<file path="src/rtl/cmd_interp_if.sv">
// cmd_interp_if: token pulses in, operands and ALU handshake out of the command interpreter.
interface cmd_interp_if;
   logic        got_dig;
   logic        got_op;
   logic        got_eq;
   logic        got_esc;
   logic [7:0]  data;
   logic        calc_done;
   logic [13:0] op_a;
   logic [13:0] op_b;
   logic [1:0]  op_code;
   logic        calc_start;
   logic        busy;
   logic        err;
   logic [2:0]  state;
   modport master (
      output got_dig, got_op, got_eq, got_esc, data, calc_done,
      input  op_a, op_b, op_code, calc_start, busy, err, state
   );
   modport slave (
      input  got_dig, got_op, got_eq, got_esc, data, calc_done,
      output op_a, op_b, op_code, calc_start, busy, err, state
   );
endinterface

</file>
<file path="src/rtl/cmd_interp_fsm.sv">
// cmd_interp_fsm: turns "<digits><op><digits>=" keystrokes into two binary operands and an ALU launch.
module cmd_interp_fsm #(
   parameter int TMO = 255
) (
   input logic         clk,
   input logic         rst,
   cmd_interp_if.slave bus
);
   typedef enum logic [2:0] {
      IDLE  = 3'd0,
      GET_A = 3'd1,
      OP    = 3'd2,
      GET_B = 3'd3,
      CALC  = 3'd4,
      WAIT  = 3'd5,
      ERR   = 3'd6
   } state_t;
   state_t      st, st_nx;
   logic [13:0] a, a_nx, b, b_nx, dig;
   logic [1:0]  oc, oc_nx, oc_dec;
   logic [2:0]  ca, ca_nx, cb, cb_nx;
   logic [7:0]  tc, tc_nx;
   logic        esc;
   assign dig    = {10'd0, bus.data[3:0]};
   assign oc_dec = bus.data == 8'h2D ? 2'b01 : bus.data == 8'h2A ? 2'b10 : bus.data == 8'h2F ? 2'b11 : 2'b00;
   // ESC is deliberately deaf while the ALU owns the operands
   assign esc    = bus.got_esc && st != CALC && st != WAIT;
   always_ff @(posedge clk or negedge rst)
      if (!rst) begin
         st <= IDLE;
         a  <= '0;
         b  <= '0;
         oc <= '0;
         ca <= '0;
         cb <= '0;
         tc <= '0;
      end else begin
         st <= st_nx;
         a  <= a_nx;
         b  <= b_nx;
         oc <= oc_nx;
         ca <= ca_nx;
         cb <= cb_nx;
         tc <= tc_nx;
      end
   always_comb begin
      st_nx = st;
      a_nx  = a;
      b_nx  = b;
      oc_nx = oc;
      ca_nx = ca;
      cb_nx = cb;
      tc_nx = tc;
      if (esc) begin
         st_nx = IDLE;
         a_nx  = '0;
         b_nx  = '0;
         oc_nx = '0;
         ca_nx = '0;
         cb_nx = '0;
      end else
         case (st)
            IDLE:
               if (!bus.got_eq && !bus.got_op && bus.got_dig) begin
                  a_nx  = dig;
                  ca_nx = 3'd1;
                  st_nx = GET_A;
               end
            GET_A:
               if (!bus.got_eq) begin
                  if (bus.got_op) begin
                     oc_nx = oc_dec;
                     b_nx  = '0;
                     cb_nx = '0;
                     st_nx = OP;
                  end else if (bus.got_dig && ca < 3'd4) begin
                     a_nx  = a * 14'd10 + dig;
                     ca_nx = ca + 3'd1;
                  end
               end
            OP:
               if (!bus.got_eq) begin
                  if (bus.got_op) oc_nx = oc_dec;
                  else if (bus.got_dig) begin
                     b_nx  = dig;
                     cb_nx = 3'd1;
                     st_nx = GET_B;
                  end
               end
            GET_B:
               if (bus.got_eq) st_nx = (oc == 2'b11 && b == '0) ? ERR : CALC;
               else if (!bus.got_op && bus.got_dig && cb < 3'd4) begin
                  b_nx  = b * 14'd10 + dig;
                  cb_nx = cb + 3'd1;
               end
            CALC: begin
               st_nx = WAIT;
               tc_nx = '0;
            end
            // calc_done wins over a timeout landing in the same cycle
            WAIT:
               if (bus.calc_done) st_nx = IDLE;
               else if (tc == 8'(TMO - 1)) st_nx = ERR;
               else tc_nx = tc + 8'd1;
            ERR:     st_nx = ERR;
            default: st_nx = IDLE;
         endcase
   end
   assign bus.op_a       = a;
   assign bus.op_b       = b;
   assign bus.op_code    = oc;
   assign bus.calc_start = st == CALC;
   assign bus.busy       = st == CALC || st == WAIT;
   assign bus.err        = st == ERR;
   assign bus.state      = st;
endmodule

</file>
<file path="src/flat_wrapper.sv">
// flat-port wrapper written by rule: the top's interface ports become plain ports
module cmd_interp_fsm_flat 
#(
   parameter int TMO = 255
)
  (clk, rst, bus_got_dig, bus_got_op, bus_got_eq, bus_got_esc, bus_data, bus_calc_done, bus_op_a, bus_op_b, bus_op_code, bus_calc_start, bus_busy, bus_err, bus_state);
  cmd_interp_if bus_i ();
  input logic clk;
  input logic rst;
  input wire logic [$bits(bus_i.got_dig)-1:0] bus_got_dig;
  input wire logic [$bits(bus_i.got_op)-1:0] bus_got_op;
  input wire logic [$bits(bus_i.got_eq)-1:0] bus_got_eq;
  input wire logic [$bits(bus_i.got_esc)-1:0] bus_got_esc;
  input wire logic [$bits(bus_i.data)-1:0] bus_data;
  input wire logic [$bits(bus_i.calc_done)-1:0] bus_calc_done;
  output wire logic [$bits(bus_i.op_a)-1:0] bus_op_a;
  output wire logic [$bits(bus_i.op_b)-1:0] bus_op_b;
  output wire logic [$bits(bus_i.op_code)-1:0] bus_op_code;
  output wire logic [$bits(bus_i.calc_start)-1:0] bus_calc_start;
  output wire logic [$bits(bus_i.busy)-1:0] bus_busy;
  output wire logic [$bits(bus_i.err)-1:0] bus_err;
  output wire logic [$bits(bus_i.state)-1:0] bus_state;
  assign bus_i.got_dig = bus_got_dig;
  assign bus_i.got_op = bus_got_op;
  assign bus_i.got_eq = bus_got_eq;
  assign bus_i.got_esc = bus_got_esc;
  assign bus_i.data = bus_data;
  assign bus_i.calc_done = bus_calc_done;
  assign bus_op_a = bus_i.op_a;
  assign bus_op_b = bus_i.op_b;
  assign bus_op_code = bus_i.op_code;
  assign bus_calc_start = bus_i.calc_start;
  assign bus_busy = bus_i.busy;
  assign bus_err = bus_i.err;
  assign bus_state = bus_i.state;
  cmd_interp_fsm #(.TMO(TMO)) u_core (.clk(clk), .rst(rst), .bus(bus_i));
endmodule
</file>
<file path="config.mk">
export PLATFORM = ihp-sg13g2
export DESIGN_NAME = cmd_interp_fsm_flat
export DESIGN_NICKNAME = d
export VERILOG_FILES = /design/src/rtl/cmd_interp_if.sv /design/src/rtl/cmd_interp_fsm.sv /design/src/flat_wrapper.sv
export SDC_FILE = /design/constraint.sdc
export NUM_CORES = 1
export LEC_CHECK = 0
export BUFFER_PORTS_ARGS = -buffer_cell sg13g2_buf_2
export CAP_MARGIN = 20
export CORE_AREA = 20 20 140 143
export DETAILED_ROUTE_END_ITERATION = 8
export DIE_AREA = 0 0 160 163
export PLACE_DENSITY = 0.9
export SLEW_MARGIN = 10
export SYNTH_ARGS = -nofsm -noshare
export SYNTH_HDL_FRONTEND = slang
export SYNTH_SLANG_ARGS = --single-unit
export TNS_END_PERCENT = 50
</file>
<file path="constraint.sdc">
create_clock -name clk -period 3.9 [get_ports clk]
set_input_delay 0.39 -clock clk [delete_from_list [all_inputs] [get_ports clk]]
set_output_delay 0.39 -clock clk [all_outputs]
set_load 0.005 [all_outputs]
</file>
# Yosys cells after proc, flatten, opt, wreduce, memory -nomap -nowiden
# Cells that the tools add are included.
# totals
ff_bits	47
latchBits	0
ram_bits	0
rom_bits	0
mem_count	0
# classes
add_sub_neg	5
mul	2
div_mod_pow	0
magnitude_cmp	2
eq_ne	28
shift	0
n_mux	51
n_bitwise	1
reduce_logical	24
# op_table
cell	count
2-to-1 mux 14 bit	13
2-to-1 mux 3 bit	22
one-hot mux 14 bit (3 select lines)	1
adder 14 x 4 -> 14 bit	2
multiplier 14 x 3 -> 13 bit (second input constant)	2
one-hot mux 14 bit (2 select lines)	1
== test 8 x 6 -> 1 bit (second input constant)	3
inequality test 3 x 2 -> 1 bit (second input constant)	8
one-hot mux 3 bit (7 select lines)	1
2-to-1 mux 2 bit	8
2-to-1 mux 8 bit	2
one-hot mux 8 bit (2 select lines)	1
AND reduction 8 bit	2
zero test 14 bit	1
== test 3 bit (second input constant)	3
inequality test 3 x 1 -> 1 bit (second input constant)	3
one-hot mux 3 bit (3 select lines)	1
adder 8 x 1 -> 8 bit (second input constant)	1
== test 8 bit (second input constant)	1
logical AND 1 bit	8
adder 3 x 1 -> 3 bit (second input constant)	2
== test 3 x 2 -> 1 bit (second input constant)	2
< comparator 3 bit (second input constant)	2
inequality test 3 bit (second input constant)	2
17 further kinds	21

# Logic depth before layout (Yosys ltp)
# depth
depth_word	8
depth_mapped	12
mapped_depth_nobuf	9

# Worst setup path before layout
# No wires, ideal clock.
# synth_timing
path_kind	input to register
start	in bus_data[2]
end	reg u_core.b[13] (netlist: u_core.bus.op_b[13])
setup_ns	0.126
arrival_ns	1.611
required_ns	3.774
path_slack_ns	2.162
path_stages	11
path_buffers	2
cell_sequence	buf_2 nor2_1 nor2_1 a221oi_1 nor3_1 nand4_1 or2_1 buf_4 nor4_2 xnor2_1 o21ai_1
# synth_via
elab_chain_len	5
# synth_rtl
item	line	rtl
from (decl)	flat_wrapper.sv:14	input wire logic [$bits(bus_i.data)-1:0] bus_data;
adder 14 x 4 -> 14 bit	cmd_interp_fsm.sv:93	b_nx = b * 14'd10 + dig;
2-to-1 mux 14 bit	cmd_interp_fsm.sv:92	else if (!bus.got_op && bus.got_dig && cb < 3'd4) begin
2-to-1 mux 14 bit	cmd_interp_fsm.sv:91	if (bus.got_eq) st_nx = (oc == 2'b11 && b == '0) ? ERR : CALC;
one-hot mux 14 bit (3 select lines)	cmd_interp_fsm.sv:62	case (st)
2-to-1 mux 14 bit	cmd_interp_fsm.sv:54	if (esc) begin
to (signal assigned)	cmd_interp_fsm.sv:40	b <= b_nx;
to (decl)	cmd_interp_fsm.sv:19	logic [13:0] a, a_nx, b, b_nx, dig;
# No other way between the ends. The select of a mux whose other input is x is not followed.
# A chain may end at the register's enable or synchronous reset.

# Final worst setup path
# layout_timing
start	reg u_core.a[4] (netlist: u_core.bus.op_a[4])
end	reg u_core.a[13] (netlist: u_core.bus.op_a[13])
# layout_via
elab_chain_len	7
# layout_rtl
item	line	rtl
from (decl)	cmd_interp_fsm.sv:19	
from (signal assigned)	cmd_interp_fsm.sv:39	a <= a_nx;
multiplier 14 x 3 -> 13 bit	cmd_interp_fsm.sv:77	a_nx = a * 14'd10 + dig;
adder 14 x 4 -> 14 bit	cmd_interp_fsm.sv:77	
2-to-1 mux 14 bit	cmd_interp_fsm.sv:76	end else if (bus.got_dig && ca < 3'd4) begin
2-to-1 mux 14 bit	cmd_interp_fsm.sv:71	if (bus.got_op) begin
2-to-1 mux 14 bit	cmd_interp_fsm.sv:70	if (!bus.got_eq) begin
one-hot mux 14 bit (2 select lines)	cmd_interp_fsm.sv:62	
2-to-1 mux 14 bit	cmd_interp_fsm.sv:54	
# No other way between the ends. The select of a mux whose other input is x is not followed.

==> impl_metrics.csv <==
group,metric,value,unit
status,status,"complete, no violations",
timing,relSlewSlack,81.24,%
worst_setup_path,rrSetupSlack,1.72,ns
clock_network,htree_levels,3,
worst_setup_path,r2r_end,"u_core.bus.op_a[13]$_DFFE_PN0P_",
detailed_routing,drc,0,
clock_network,cts_buffer_depth,2,
synth,ys_types,31,
worst_setup_path,worst_path_largest_cell_delay,0.26,ns
clock_network,clk_pin_slew_worst_paths,0.05,ns
timing,drv_fanout,0,
detailed_routing,route.metal3.wl,7.710,mm
detailed_routing,routedWlPerCell,23.72,um
flow_run,cap_violations,0,
timing,worst_slew_pin_slew,0.4703,ns
floorplanning,dieWidth,160,um
worst_hold_path,holdPathEnd,"u_core.bus.op_a[8]$_DFFE_PN0P_",
worst_hold_path,hold_path.class,"register to register",
worst_setup_path,crit_arrival,2.28,ns
detailed_routing,finalWirelength,17.41,mm
final_layout,fin_util,63.26,%
worst_setup_path,r2r-start,"u_core.bus.op_a[4]$_DFFE_PN0P_",
worst_setup_path,crit_required,4.00,ns
floorplanning,initial_utilization,59.90,%
placement,dpl.hpwl,13.76,mm
floorplanning,io_pins,51,
synth,synth.area.top_cells,"dfrbpq_1 27%, o21ai_1 10%, xnor2_1 8.1%",
floorplanning,tap_cells,0,
final_layout,area_growth,5.601,%
synth,yosysTopAreaCell,"dfrbpq_1",
placement,port_buffers,50,
grt,track_usage,8.951,%
synth,synth_top_area_share,27.45,%
detailed_routing,metal2Wirelength,8.789,mm
timing,skew,0.005987,ns
worst_hold_path,worstHoldStart,"u_core.bus.op_a[8]$_DFFE_PN0P_",
grt,grt_overflow,0,
timing,maxSlewViolCount,0,
synth,synth-seq-area-share,27.45,%
clock_network,cts_buffers,9,
clock_network,cts_tree,"done",
worst_setup_path,worstPathCellList,"buf_1 -> buf_1 -> nor2b_1 -> nand3_1 -> o21ai_1 -> a221oi_1 -> mux2_1 -> xnor2_1 -> nor3_2 -> nand4_1 -> nand4_1",
clock_network,ctsResizeCount,0,
detailed_routing,final_antenna_net_count,0,
detailed_routing,drt_iter0_markers,324,
clock_network,insertion_delay,0.23,ns
clock_network,cts.sinks,47,
synth,ys_ff_latch,47,
final_layout,n_antenna_cell,0,
synth,syn-cell-area,8390,um^2
grt,grt_pass1_vias,4602,
final_layout,fillers,772,
final_layout,nets,750,
power,p_per_area,147.3,nW/um^2
timing,finalSetupViolCount,0,
worst_setup_path,critPathLaunchType,"register",
worst_setup_path,crit_type,"register to register",
floorplanning,die_area,26080,um^2
synth,syn-num-nets,688,
synth,synthFlopType,"dfrbpq_1",
timing,hold_violations,0,
placement,place.gp.congestion,0.5061,
worst_setup_path,endpoint_kind,"register",
floorplanning,core.rowCount,31,
floorplanning,core_area,14010,um^2
synth,yosys_warnings,1,
synth,avgSynthCellArea,12.47,um^2
floorplanning,die_h,163,um
clock_network,postCtsSetupRepairBufs,0,
synth,synthCells,673,
timing,setup_tns,0,ns
detailed_routing,wl_metal4,909,um
worst_setup_path,path_max_fanout,8,
grt,grt_antenna_before_repair,0,
timing,layout_min_cycle_time,2.181,ns
detailed_routing,via_count,4828,
final_layout,drive_gt1_share,8.447,%
timing,fin_crit_sh,55.94,%
worst_setup_path,ff2ff_path_depth,11,
detailed_routing,first_pass_iters,5,
worst_hold_path,holdPathStages,2,
clock_network,hold_buffers,0,
timing,rsz0062_at_grt,"false",
power,vdd_ir_drop_max,2.539,mV
detailed_routing,highest_layer,"Metal4",
grt,grt_pass1_wl,28.19,mm
clock_network,cts-root-buf,"buf_4",
detailed_routing,avgViaCountPerCell,6.578,
worst_setup_path,critical-path-slowest-cell,"dfrbpq_1",
grt,grt_max_degree,9,
timing,fmax,458.4,MHz
power,p_leak,357.0,nW
==> synth_stat cells (all sizes together), types with 9 or more instances <==
library cell and instances:
xor2 25, nor2 53, nand3 22, nand2b 26, a22oi 11, nor3 15
dfrbpq 47, a221oi 9, buf 65, nor2b 19, inv 20, xnor2 47
and2 19, a21o 21, o21ai 96, a21oi 41, nand2 89
==> through the flow <==
stage | power, mW | instance area (um^2) | instances | setup slack (ns) | hold slack [ns]
2_1_floorplan | 1.022 | 8390 | 673 | 2.162 | 0.2625
3_3_place_gp | 1.093 | 8724 | 724 | 1.921 | 0.2759
3_5_place_dp | 1.114 | 8724 | 724 | 1.800 | 0.2890
4_1_cts | 1.302 | 8860 | 734 | 1.773 | 0.3019
5_1_grt | 1.363 | 8860 | 734 | 1.577 | 0.3213
6_report | 1.305 | 8860 | 734 | 1.719 | 0.3031
==> logic make-up after synthesis <==
family	after synthesis	synth area share (%)
muxes	8	1.730
AOI/OAI and AO/OA	178	20.97
buffers and inverters	85	8.435
DFF	47	27.45
xor gates and xnor gates	72	12.46
and+or+nand+nor	283	28.96
==> registers in the layout (all words and copies together) (netlist names) <==
register,count
u_core.bus.op_a,14
u_core.cb,3
u_core.bus.state,3
u_core.tc,8
u_core.bus.op_code,2
u_core.bus.op_b,14
u_core.ca,3
==> worst max path at each step <==
stage	from	end	slack [ns]	cells after the start
after floorplan	bus_data[2]	u_core.bus.op_b[13]$_DFFE_PN0P_	2.16	11
after global placement	u_core.bus.op_b[1]$_DFFE_PN0P_	u_core.bus.op_b[12]$_DFFE_PN0P_	1.92	11
after detailed placement	u_core.bus.op_b[1]$_DFFE_PN0P_	u_core.bus.op_b[12]$_DFFE_PN0P_	1.80	11
after CTS	u_core.bus.op_a[4]$_DFFE_PN0P_	u_core.bus.op_a[13]$_DFFE_PN0P_	1.77	11
after global routing	u_core.bus.op_a[4]$_DFFE_PN0P_	u_core.bus.op_a[13]$_DFFE_PN0P_	1.58	11
final	u_core.bus.op_a[4]$_DFFE_PN0P_	u_core.bus.op_a[13]$_DFFE_PN0P_	1.72	11
==> layout by cell type (no fill, tap or decap) <==
cell / n
and2_1: 19
nand3_1: 22
o21ai_1: 96
nor4_1: 6
mux2_1: 8
or2_1: 8
nor2_1: 53
nand4_1: 8
nor3_2: 1
xor2_1: 25
buf_2: 50
a21oi_1: 41
and4_1: 1
xnor2_1: 47
nor4_2: 2
or4_1: 1
inv_1: 21
nand2_1: 89
buf_4: 9
a221oi_1: 9
or3_1: 6
nand3b_1: 7
nand2b_1: 26
buf_1: 66
a22oi_1: 11
and3_1: 1
dfrbpq_1: 47
nor2b_1: 19
a21o_1: 21
nor3_1: 14
==> worst max-delay path: cells and delay by family (launching register included) <==
kind            cells  cell delay (ns)
simple gates        5             0.75
buf+inv             2             0.39
compound gates      2             0.34
flops               1             0.26
mux                 1             0.18
xor+xnor            1             0.13
==> report_power, final <==
group          internal, mW  switching [mW]
Combinational         0.144           0.231
Sequential            0.704          0.0345
Clock                0.0857           0.105
==> routing by layer <==
metal | global-route usage [%] | vias to the layer above
Metal1 | - | 2421
Metal2 | 23.29 | 2196
Metal3 | 13.69 | 211
Metal4 | 0.07058 | 0
Metal5 | 0 | -
==> final cells by class <==
cell class / count / area [um^2] / area share, %
multi-input cells: 541 / 5380 / 60.72
flip-flops and latches: 47 / 2302 / 25.99
repair buffers: 116 / 932.6 / 10.53
clock buffers: 9 / 130.6 / 1.475
inverters: 20 / 108.9 / 1.229
clock inverters: 1 / 5.443 / 0.06144
No activity file was read; power rests on OpenSTA's default activity.
